## config.mk

```make
export PLATFORM = ihp-sg13g2
export DESIGN_NAME = fetch_unit
export DESIGN_NICKNAME = d
export VERILOG_FILES = /design/src/rtl/fetch_unit_pkg.sv /design/src/rtl/fetch_unit_buf.sv /design/src/rtl/fetch_unit.sv
export SDC_FILE = /design/constraint.sdc
export NUM_CORES = 1
export LEC_CHECK = 0
export ABC_AREA = 0
export BUFFER_PORTS_ARGS = -buffer_cell sg13g2_buf_1
export CAP_MARGIN = 20
export CELL_PAD_IN_SITES_DETAIL_PLACEMENT = 0
export CELL_PAD_IN_SITES_GLOBAL_PLACEMENT = 1
export CORE_AREA = 20 20 157 228
export CTS_BUF_LIST = sg13g2_buf_8
export CTS_CLUSTER_SIZE = 6
export DETAILED_ROUTE_END_ITERATION = 7
export DIE_AREA = 0 0 177 248
export PLACE_DENSITY = 0.81
export REMOVE_ABC_BUFFERS = 1
export SLEW_MARGIN = 20
export SYNTH_ARGS = -nofsm -noshare
export SYNTH_HDL_FRONTEND = slang
export SYNTH_SLANG_ARGS = --single-unit
```

## constraint.sdc

```tcl
create_clock -name clk -period 3.8 [get_ports clk]
set_input_delay 0.19 -clock clk [delete_from_list [all_inputs] [get_ports clk]]
set_output_delay 0.19 -clock clk [all_outputs]
set_load 0.02 [all_outputs]
```

## src/rtl/fetch_unit_pkg.sv

```systemverilog
// ============================================================================
// Module      : fetch_unit_pkg
// Description : Shared types and constants for the instruction-fetch front end
//               (bus request/response structs, fetch FSM states, buffer entry).
// Revision    : 1.0 - initial release
// ============================================================================
`default_nettype none

package fetch_unit_pkg;

    localparam logic [31:0] RESET_PC_DEFAULT = 32'hbfc0_0000;
    localparam logic [31:0] PC_STEP          = 32'd4;

    // Fetch sequencer states
    typedef enum logic [2:0] {
        REQ      = 3'd0,  // request presented, waiting for addr_ok
        WAIT     = 3'd1,  // address accepted, waiting for data_ok
        DROP_REQ = 3'd2,  // stale request still presented, waiting for addr_ok
        DROP     = 3'd3,  // stale request accepted, waiting to discard data_ok
        IDLE     = 3'd4   // output buffer full and stalled, no request
    } fetch_state_t;

    typedef struct packed {
        logic        valid;
        logic [31:0] addr;
    } ibus_req_t;

    typedef struct packed {
        logic        addr_ok;
        logic        data_ok;
        logic [31:0] data;
    } ibus_resp_t;

    // One fetched word together with the PC it came from
    typedef struct packed {
        logic [31:0] data;
        logic [31:0] pc;
    } fetch_entry_t;

    function automatic logic is_aligned(input logic [31:0] addr);
        return (addr[1:0] == 2'b00);
    endfunction

endpackage

`default_nettype wire

```

## src/rtl/fetch_unit_buf.sv

```systemverilog
// ============================================================================
// Module      : fetch_buf
// Description : One-entry output buffer holding a fetched word and its PC.
//               Flush beats fill, fill beats consume, so a word can be
//               replaced in the same cycle the previous one drains.
// Revision    : 1.0 - initial release
// ============================================================================
`default_nettype none

module fetch_buf
    import fetch_unit_pkg::*;
(
    input  logic         clk,
    input  logic         reset,
    input  logic         fill,
    input  logic         consume,
    input  logic         flush,
    input  fetch_entry_t fill_entry,
    output logic         valid,
    output fetch_entry_t entry
);

    // Entry register; contents are only rewritten on fill so a stalled word stays bit-stable
    always_ff @(posedge clk or posedge reset) begin
        if (reset) begin
            valid <= 1'b0;
            entry <= '0;
        end else if (flush) begin
            valid <= 1'b0;
        end else if (fill) begin
            valid <= 1'b1;
            entry <= fill_entry;
        end else if (consume) begin
            valid <= 1'b0;
        end
    end

endmodule

`default_nettype wire

```

## src/rtl/fetch_unit.sv

```systemverilog
// ============================================================================
// Module      : fetch_unit
// Description : Instruction-fetch front end. Owns the fetch PC, keeps at most
//               one instruction-bus transaction outstanding, buffers one word
//               for the pre-decode stage and discards responses made stale by
//               a redirect.
// Revision    : 1.0 - initial release
// ============================================================================
`default_nettype none

module fetch_unit
    import fetch_unit_pkg::*;
#(
    parameter logic [31:0] RESET_PC = RESET_PC_DEFAULT
) (
    input  logic        clk,
    input  logic        reset,
    output ibus_req_t   ireq,
    input  ibus_resp_t  iresp,
    input  logic        stall,
    input  logic        redirect_valid,
    input  logic [31:0] redirect_pc,
    output ibus_resp_t  out_resp,
    output logic [31:0] out_pc
);

    fetch_state_t state;
    fetch_state_t state_next;
    logic [31:0]  pc;
    logic [31:0]  pc_next;
    logic [31:0]  stale_addr;       // address of a superseded request still on the bus
    logic [31:0]  stale_addr_next;
    logic         fault_hold;       // misaligned-PC word already emitted, wait for redirect
    logic         fault_hold_next;

    logic         req_valid;
    logic [31:0]  req_addr;
    logic         req_accept;

    logic         buf_valid;
    fetch_entry_t buf_entry;
    logic         buf_fill;
    logic         buf_flush;
    fetch_entry_t fill_entry;
    logic         buf_consume;
    logic         buf_free;

    assign buf_consume = buf_valid && !stall;
    // Free means empty now or draining this cycle; once true it stays true until we fill
    assign buf_free    = !buf_valid || !stall;
    assign req_accept  = req_valid && iresp.addr_ok;

    fetch_buf u_buf (
        .clk        (clk),
        .reset      (reset),
        .fill       (buf_fill),
        .consume    (buf_consume),
        .flush      (buf_flush),
        .fill_entry (fill_entry),
        .valid      (buf_valid),
        .entry      (buf_entry)
    );

    // Request generation: new requests only when the response has somewhere to land;
    // a stale request keeps its original address until the bus accepts it
    always_comb begin
        req_valid = 1'b0;
        req_addr  = pc;
        case (state)
            REQ:      req_valid = is_aligned(pc) && buf_free;
            DROP_REQ: begin
                req_valid = 1'b1;
                req_addr  = stale_addr;
            end
            default:  req_valid = 1'b0;
        endcase
    end

    assign ireq     = '{valid: req_valid && !reset, addr: req_addr};
    assign out_resp = '{addr_ok: 1'b0, data_ok: buf_valid, data: buf_entry.data};
    assign out_pc   = buf_entry.pc;

    // State, PC and bookkeeping registers
    always_ff @(posedge clk or posedge reset) begin
        if (reset) begin
            state      <= REQ;
            pc         <= RESET_PC;
            stale_addr <= '0;
            fault_hold <= 1'b0;
        end else begin
            state      <= state_next;
            pc         <= pc_next;
            stale_addr <= stale_addr_next;
            fault_hold <= fault_hold_next;
        end
    end

    // Next-state logic; a redirect overrides everything and never lets data into the buffer
    always_comb begin
        state_next      = state;
        pc_next         = pc;
        stale_addr_next = stale_addr;
        fault_hold_next = fault_hold;
        buf_fill        = 1'b0;
        buf_flush       = 1'b0;
        fill_entry      = '{data: iresp.data, pc: pc};

        if (redirect_valid) begin
            pc_next         = redirect_pc;
            buf_flush       = 1'b1;
            fault_hold_next = 1'b0;
            case (state)
                REQ: begin
                    if (req_accept) begin
                        state_next = iresp.data_ok ? REQ : DROP;
                    end else if (req_valid) begin
                        state_next      = DROP_REQ;
                        stale_addr_next = pc;
                    end else begin
                        state_next = REQ;
                    end
                end
                WAIT:     state_next = iresp.data_ok ? REQ : DROP;
                DROP_REQ: begin
                    if (iresp.addr_ok) begin
                        state_next = iresp.data_ok ? REQ : DROP;
                    end
                end
                DROP: begin
                    if (iresp.data_ok) begin
                        state_next = REQ;
                    end
                end
                default:  state_next = REQ;
            endcase
        end else begin
            case (state)
                REQ: begin
                    if (!is_aligned(pc)) begin
                        // Emit a single zero word so decode raises the address error
                        if (!fault_hold && buf_free) begin
                            buf_fill        = 1'b1;
                            fill_entry      = '{data: 32'd0, pc: pc};
                            fault_hold_next = 1'b1;
                        end
                    end else if (req_accept) begin
                        if (iresp.data_ok) begin
                            buf_fill   = 1'b1;
                            pc_next    = pc + PC_STEP;
                            state_next = stall ? IDLE : REQ;
                        end else begin
                            state_next = WAIT;
                        end
                    end
                end
                WAIT: begin
                    if (iresp.data_ok) begin
                        buf_fill   = 1'b1;
                        pc_next    = pc + PC_STEP;
                        state_next = stall ? IDLE : REQ;
                    end
                end
                DROP_REQ: begin
                    if (iresp.addr_ok) begin
                        state_next = iresp.data_ok ? REQ : DROP;
                    end
                end
                DROP: begin
                    if (iresp.data_ok) begin
                        state_next = REQ;
                    end
                end
                IDLE: begin
                    if (buf_consume) begin
                        state_next = REQ;
                    end
                end
                default: state_next = REQ;
            endcase
        end
    end

endmodule

`default_nettype wire
```

## ihp-sg13g2_excerpts/config.mk

```make
# Excerpt of ihp-sg13g2/config.mk
# The design's config.mk overrides what is set with ?=.
export DONT_USE_CELLS += \
sg13g2_lgcp_1 \
sg13g2_sighold \
sg13g2_slgcp_1 \
sg13g2_dfrbp_2
export MIN_ROUTING_LAYER    ?= Metal2
export MAX_ROUTING_LAYER    ?= Metal5
```

## ihp-sg13g2_excerpts/tech.lef

```lef
# Excerpt of ihp-sg13g2/lef/sg13g2_tech.lef
LAYER Metal1
  TYPE ROUTING ;
  DIRECTION HORIZONTAL ;
  PITCH 0.42 ;
  WIDTH 0.16 ;
END Metal1
LAYER Metal2
  TYPE ROUTING ;
  DIRECTION VERTICAL ;
  PITCH 0.48 ;
  WIDTH 0.20 ;
END Metal2
LAYER Metal3
  TYPE ROUTING ;
  DIRECTION HORIZONTAL ;
  PITCH 0.42 ;
  WIDTH 0.20 ;
END Metal3
LAYER Metal4
  TYPE ROUTING ;
  DIRECTION VERTICAL ;
  PITCH 0.48 ;
  WIDTH 0.20 ;
END Metal4
LAYER Metal5
  TYPE ROUTING ;
  DIRECTION HORIZONTAL ;
  PITCH 0.42 ;
  WIDTH 0.20 ;
END Metal5
# Excerpt of ihp-sg13g2/lef/sg13g2_stdcell.lef
SITE CoreSite
  CLASS CORE ;
  SIZE 0.48 BY 3.78 ;
END CoreSite
```

## ihp-sg13g2_excerpts/setRC.tcl

```tcl
# Excerpt of ihp-sg13g2/setRC.tcl
# kohm/um and pF/um, for estimates until the routed wires are extracted.
set_layer_rc -layer Metal2 -resistance 2.53519E-03 -capacitance 1.69121E-04
set_layer_rc -layer Metal3 -resistance 1.54329E-03 -capacitance 1.82832E-04
set_layer_rc -layer Metal4 -resistance 6.31424E-04 -capacitance 1.66454E-04
set_layer_rc -layer Metal5 -resistance 6.84051E-04 -capacitance 8.57431E-05
set_wire_rc -signal -resistance 2.07259E-03 -capacitance 1.73072E-04
set_wire_rc -clock -resistance 2.48603E-03 -capacitance 1.44812E-04
```

## ihp-sg13g2_excerpts/cells.lib

```liberty
/* Excerpt of the cell library that the flow read, with its values unchanged. Cells: for some kinds
   of gate, the type with the most instances after synthesis. Some cells of the worst setup path
   after synthesis are included. Some of that path's arcs have their delay table, in full. The other
   tables are samples, cut to their first index points. Everything else is left out. */
/* ihp-sg13g2/lib/sg13g2_stdcell_typ_1p20V_25C.lib */
library (sg13g2_stdcell_typ_1p20V_25C) {
  delay_model : table_lookup;
  capacitive_load_unit (1,pf);
  leakage_power_unit : "1pW";
  time_unit : "1ns";
  voltage_unit : "1V";
  nom_temperature : 25;
  nom_voltage : 1.2;
  operating_conditions (sg13g2_stdcell_typ_1p20V_25C) {
    process : 1;
    temperature : 25;
    voltage : 1.2;
  }
  lu_table_template (TIMING_DELAY_7x7ds1) {
    variable_1 : input_net_transition;
    variable_2 : total_output_net_capacitance;
  }
  power_lut_template (passive_POWER_7x1ds1) {
    variable_1 : input_transition_time;
  }
  cell (sg13g2_and3_1) {
    area : 12.7008;
    pin (X) {
      direction : "output";
      function : "(A*B*C)";
      timing () {
        related_pin : "C";
        timing_sense : positive_unate;
        timing_type : combinational;
        cell_fall (TIMING_DELAY_7x7ds1) {
          index_1 ("0.0186, 0.0966, 0.174, 0.3294, 0.6408, 1.263, 2.5074");
          index_2 ("0.001, 0.0234, 0.039, 0.0648, 0.108, 0.18, 0.3");
          values ( \
            "0.0691248, 0.127808, 0.163167, 0.220994, 0.317289, 0.477243, 0.743771", \
            "0.107598, 0.167, 0.202496, 0.260353, 0.356611, 0.516647, 0.782975", \
            "0.133672, 0.194448, 0.230026, 0.287952, 0.384342, 0.544417, 0.810937", \
            "0.171955, 0.236009, 0.271603, 0.329525, 0.425936, 0.586035, 0.852555", \
            "0.224921, 0.29634, 0.33174, 0.389874, 0.486123, 0.646142, 0.912649", \
            "0.289271, 0.372907, 0.411, 0.468294, 0.564599, 0.724253, 0.990121", \
            "0.369636, 0.471019, 0.512221, 0.572568, 0.667637, 0.828499, 1.09372" \
          );
        }
      }
    }
    pin (A) {
      direction : "input";
      capacitance : 0.00253572;
      rise_capacitance : 0.0025286;
      fall_capacitance : 0.00254283;
    }
    pin (B) {
      direction : "input";
      capacitance : 0.00251441;
      rise_capacitance : 0.00255653;
      fall_capacitance : 0.00247229;
    }
    pin (C) {
      direction : "input";
      capacitance : 0.00252248;
      rise_capacitance : 0.00257661;
      fall_capacitance : 0.00246835;
    }
  }
  cell (sg13g2_buf_4) {
    area : 14.5152;
    pin (X) {
      direction : "output";
      function : "A";
      timing () {
        related_pin : "A";
        timing_sense : positive_unate;
        timing_type : combinational;
        cell_fall (TIMING_DELAY_7x7ds1) {
          index_1 ("0.0186, 0.0966, 0.174, 0.3294, 0.6408, 1.263, 2.5074");
          index_2 ("0.001, 0.0936, 0.156, 0.2592, 0.432, 0.72, 1.2");
          values ( \
            "0.0624446, 0.126646, 0.162059, 0.219971, 0.3164, 0.47678, 0.744084", \
            "0.0998451, 0.165055, 0.200625, 0.258456, 0.354944, 0.515315, 0.782426", \
            "0.124525, 0.191821, 0.227359, 0.285247, 0.381483, 0.541902, 0.809068", \
            "0.159644, 0.231784, 0.267445, 0.325087, 0.421314, 0.581694, 0.848629", \
            "0.206049, 0.287523, 0.324136, 0.381138, 0.476863, 0.636349, 0.903047", \
            "0.260422, 0.356317, 0.393672, 0.451581, 0.546171, 0.704788, 0.970741", \
            "0.316414, 0.433542, 0.476436, 0.536923, 0.632485, 0.792146, 1.05667" \
          );
        }
      }
    }
    pin (A) {
      direction : "input";
      capacitance : 0.00370215;
      rise_capacitance : 0.0038592;
      fall_capacitance : 0.00354511;
    }
  }
  cell (sg13g2_dfrbpq_1) {
    area : 48.9888;
    cell_leakage_power : 510.516;
    pin (Q) {
      direction : "output";
      function : "IQ";
      timing () {
        related_pin : "CLK";
        timing_sense : non_unate;
        timing_type : rising_edge;
        cell_rise (TIMING_DELAY_7x7ds1) {
          index_1 ("0.0186, 0.0966, 0.174, 0.3294, 0.6408, 1.263, 2.5074");
          index_2 ("0.001, 0.0234, 0.039, 0.0648, 0.108, 0.18, 0.3");
          values ( \
            "0.156312, 0.221556, 0.264872, 0.336742, 0.456284, 0.655461, 0.98727", \
            "0.193883, 0.259702, 0.303134, 0.374646, 0.494267, 0.693571, 1.02603", \
            "0.219552, 0.28525, 0.328671, 0.400172, 0.519756, 0.718981, 1.05283", \
            "0.258003, 0.323679, 0.367198, 0.438686, 0.558207, 0.75734, 1.0894", \
            "0.313349, 0.378983, 0.422406, 0.494019, 0.613563, 0.812697, 1.14462", \
            "0.389671, 0.455303, 0.498808, 0.570266, 0.689911, 0.889149, 1.22102", \
            "0.492522, 0.55849, 0.601935, 0.673454, 0.793027, 0.992345, 1.32417" \
          );
        }
      }
    }
    pin (CLK) {
      direction : "input";
      capacitance : 0.00276968;
      rise_capacitance : 0.00296935;
      fall_capacitance : 0.00253673;
      internal_power () {
        rise_power (passive_POWER_7x1ds1) {
          index_1 ("0.0186, 0.0966, 0.174");
          values ( \
            "0.0110468, 0.0106605, 0.0106869" \
          );
        }
      }
    }
    pin (D) {
      direction : "input";
      capacitance : 0.00141962;
      rise_capacitance : 0.00140953;
      fall_capacitance : 0.00142972;
    }
    pin (RESET_B) {
      direction : "input";
      capacitance : 0.00508666;
      rise_capacitance : 0.00509659;
      fall_capacitance : 0.00507838;
    }
    ff (IQ,IQN) {
      clear : "RESET_B'";
      clocked_on : "CLK";
      next_state : "D";
    }
  }
  cell (sg13g2_mux2_1) {
    area : 18.144;
    cell_leakage_power : 246.339;
    pin (X) {
      direction : "output";
      function : "(!S*A0)+(S*A1)";
    }
    pin (A0) {
      direction : "input";
      capacitance : 0.00278055;
      rise_capacitance : 0.00282301;
      fall_capacitance : 0.00273808;
    }
    pin (A1) {
      direction : "input";
      capacitance : 0.00288461;
      rise_capacitance : 0.0029269;
      fall_capacitance : 0.00284232;
    }
    pin (S) {
      direction : "input";
      capacitance : 0.00505031;
      rise_capacitance : 0.00509659;
      fall_capacitance : 0.00500403;
    }
  }
  cell (sg13g2_o21ai_1) {
    area : 9.072;
    cell_leakage_power : 126.64;
    pin (Y) {
      direction : "output";
      function : "!((A1+A2)*B1)";
    }
    pin (A1) {
      direction : "input";
      capacitance : 0.00337155;
      rise_capacitance : 0.00346418;
      fall_capacitance : 0.00327892;
    }
    pin (A2) {
      direction : "input";
      capacitance : 0.0033406;
      rise_capacitance : 0.00352754;
      fall_capacitance : 0.00315366;
    }
    pin (B1) {
      direction : "input";
      capacitance : 0.00320963;
      rise_capacitance : 0.00329962;
      fall_capacitance : 0.00311964;
    }
  }
}
```

* The excerpt's cells in the synthesized netlist
Cells by type:
- dfrbpq_1 | number 133, area of all instances 6515.5 µm²
- mux2_1 | number 109, area of all instances 1977.7 µm²
- o21ai_1 | number 43, area of all instances 390.1 µm²
- buf_4 | number 13, area of all instances 188.7 µm²
- and3_1 | number 8, area of all instances 101.6 µm²
- types not in the excerpt (34) | number 346, area of all instances 3557.7 µm²
- total | number 652, area of all instances 12731.3 µm²

* Slew, load and delay along the worst setup path after synthesis
OpenSTA, ideal clock, no wires.
Start of the path: path type flip-flop to flip-flop, launch clock arrival 0.0000 ns
Arc by arc:
- dfrbpq_1 | arc CLK -> Q, transitions rise -> rise, input transition 0.0000 ns, output load 0.0173 pF, arc delay 0.1948 ns
- buf_16 | arc A -> X, transitions rise -> rise, input transition 0.0798 ns, output load 0.0200 pF, arc delay 0.0894 ns
- nand4_1 | arc B -> Y, transitions rise -> fall, input transition 0.0219 ns, output load 0.0036 pF, arc delay 0.0926 ns
- buf_4 | arc A -> X, transitions fall -> fall, input transition 0.0779 ns, output load 0.0192 pF, arc delay 0.1036 ns
- nor4_2 | arc A -> Y, transitions fall -> rise, input transition 0.0315 ns, output load 0.0175 pF, arc delay 0.2142 ns
- buf_8 | arc A -> X, transitions rise -> rise, input transition 0.2089 ns, output load 0.0303 pF, arc delay 0.1384 ns
- nand4_1 | arc D -> Y, transitions rise -> fall, input transition 0.0371 ns, output load 0.0052 pF, arc delay 0.1222 ns
- or4_1 | arc D -> X, transitions fall -> fall, input transition 0.0999 ns, output load 0.0025 pF, arc delay 0.1733 ns
- and3_1 | arc C -> X, transitions fall -> fall, input transition 0.0406 ns, output load 0.0014 pF, arc delay 0.0811 ns
At the end point: data arrival time 1.2096 ns, required time 3.6828 ns, setup slack 2.4732 ns

==> results.json <==
{
  "required_ps": 3980,
  "hpwl_um": 21590,
  "yosys_warnings": 1,
  "cts_tree": "done",
  "die_area_um2": 43900,
  "fmax_mhz": 471.8,
  "io_buffers": 167,
  "rsz0062_at_grt": "false",
  "tightestPinTransition_ps": 544.6,
  "maxCapViolations": 0,
  "post_cts_resized": 0,
  "ir_drop_mv": 3.004,
  "yosysUniqueCellTypes": 39,
  "drt-total-wl_um": 27420,
  "p_int_mw": 4.199,
  "cp_max_fo": 8,
  "hp-class": "input pin to flop",
  "powerDensity_nw_per_um2": 387.2,
  "slew_violations": 0,
  "share_comb_of_total_power_pct": 25.4,
  "overflow": 0,
  "min_period_over_period_pct": 55.78,
  "rows": 54,
  "clkPwrFrac_pct": 24.8,
  "setup.worst_path.end_class": "flop",
  "die_w_um": 177,
  "synth_area_leaders": "dfrbpq_1, mux2_1, buf_8",
  "clock-sinks": 133,
  "setup_tns_ps": 0,
  "dr.pass1.iters": 4,
  "finClkSkew_ps": 10.06,
  "dp_cells": 823,
  "relSlewSlack_pct": 78.28,
  "core_area_um2": 27920,
  "cts_hold_buf": 0,
  "crit_type": "flop to flop",
  "ys_seq_area_share_pct": 51.18,
  "pin_count": 169,
  "seq_power_share_pct": 49.8,
  "setup_viol": 0,
  "clkTransAtPathRegs_ps": 30,
  "clk_latency_ps": 300,
  "vias": 5434,
  "die_h_um": 248,
  "startpoint_type": "flop",
  "cts_setup_buffers": 0,
  "syn-cell-area_um2": 12730,
  "status": "complete, but fails checks",
  "avgSynthCellArea_um2": 19.53,
  "min_period_ps": 2120,
  "ant_nets": 0,
  "syn_inst": 652,
  "grt_pass1_vias": 5661,
  "grt_use_total_pct": 8.470,
  "p_leak_nw": 913.9,
  "crit_chain": "nor2_1 > nand3_1 > a21oi_1 > buf_2 > buf_1 > mux2_1",
  "start_util_pct": 45.59,
  "synth_ff_type": "dfrbpq_1",
  "antennaDiodeCount": 0,
  "root_buffer": "buf_8",
  "slowest_stage": "a21oi_1",
  "area_growth_pct": 15.12,
  "drv_fanout": 1,
  "viasPerCell": 6.196,
  "p_sw_mw": 1.476,
  "fin_cells": 877,
  "drt_iter0_markers": 210,
  "gp_congestion": 0.5265,
  "synth_top_area_share_pct": 51.18,
  "drt-wirelength-per-cell_um": 31.26,
  "grt_first_pass_wirelength_um": 41800,
  "cts_max_level": 5,
  "num_tap_cells": 0,
  "numCtsBuffers": 49,
  "grt_max_degree": 17,
  "hold_ws_ps": 45.29,
  "violations": "max-fanout violations",
  "finalHoldViolations": 0,
  "nets": 944,
  "sw_frac_of_total_pct": 26.01,
  "route.detailed.drc": 0,
  "ys_seq_elements": 133,
  "yosysTopAreaCell": "dfrbpq_1",
  "grt_antenna_before_repair": 0,
  "clk_path_buf_depth": 3,
  "drive_above_1_share_pct": 7.412,
  "slowest_delay_ps": 520,
  "cp.arrival_ps": 2300
}
## logic make-up (layout without fill, tap and decap cells)
kind of cell | Yosys count | in the layout | share of synthesized area [%]
xor+xnor | 12 | 12 | 1.368
mux | 113 | 113 | 16.16
simple gates | 220 | 220 | 16.20
buf+inv | 90 | 315 | 8.736
flops | 133 | 133 | 51.18
other cells | 1 | 1 | 0.05701
compound gates | 83 | 83 | 6.297
## power groups by stage
stage	clock network, mW	registers (mW)	logic [mW]
floorplan	0	2.98	0.907
global placement	0	2.83	1.43
detailed placement	0	2.84	1.46
CTS	1.42	2.83	1.47
global route	1.48	2.88	1.58
finish	1.41	2.83	1.44
## cells in the mapped netlist (all sizes together), types with 10 or more instances
master / n
nand4: 10
buf: 66
nor2b: 36
nor2: 36
nor3: 13
nand2b: 11
dfrbpq: 133
a21oi: 25
o21ai: 43
and2: 12
inv: 23
mux2: 113
nand3: 23
nand2: 40
## final cells by class
type                       instances  area, um2
fill                            1576      13270
sequential                       133       6516
multi-input combinational        428       5097
timing repair buffer             238       1729
clock buffer                      49       1156
inverter                          23      125.2
clock inverter                     5      27.22
tie                                1      7.258
## layout by cell type, fill, tap and decap left out, types with 5 or more instances in the layout
master      n
and2_1     12
xor2_1      5
o21ai_1    43
a221oi_1    5
nor2b_1    36
inv_1      28
buf_8      49
a21oi_1    25
nand3_1    23
or2_1       5
dfrbpq_1  133
nand2_1    40
nand4_1    10
nor2_1     35
nor4_1      5
and3_1      8
nand2b_1   11
nor3_1     11
a22oi_1     8
buf_1     237
xnor2_1     7
mux2_1    109
## flip-flops by register name, summed over array words and instances (netlist names)
register	flops
u_buf.entry	64
pc	32
stale_addr	32
state	3
fault_hold	1
u_buf.valid	1
## worst paths after layout
kind                                 startpoint         endpoint  slack (ps)  cells after the start
worst min register to register    stale_addr[0]    stale_addr[0]         270                      1
worst min-delay path            redirect_pc[26]           pc[26]          50                      2
worst max-delay path                   state[1]  u_buf.entry[50]        1680                      6
worst max register to register         state[1]  u_buf.entry[50]        1680                      6
max in group asynchronous                 reset           pc[16]        2560                      6
min in group asynchronous                 reset            pc[9]         260                      2
## worst max-delay path: cells and delay by family (launching register included)
kind	cells	cell delay [ps]
multiplexers	1	210
flip-flops	1	230
AO/OA/AOI/OAI	1	520
AND/OR/NAND/NOR	2	500
buffers and inverters	2	540
## layer usage
metal,track usage [%],wire length [um],vias to the layer above
Metal1,-,-,2795
Metal2,22.59,14930,2530
Metal3,12.41,11800,109
Metal4,0.01026,686,0
Metal5,0,0,-
## through the flow
stage	util, %	setup WS, ps	power (mW)	area (um2)
3_5_place_dp	48.25	1670	4.309	13470
5_1_grt	52.49	1537	5.942	14660
6_report	52.49	1680	5.676	14660
4_1_cts	52.49	1681	5.724	14660
3_3_place_gp	48.25	1818	4.258	13470
2_1_floorplan	-	486.2	3.885	11740
Note: power is estimated with default switching activity, not from simulation.
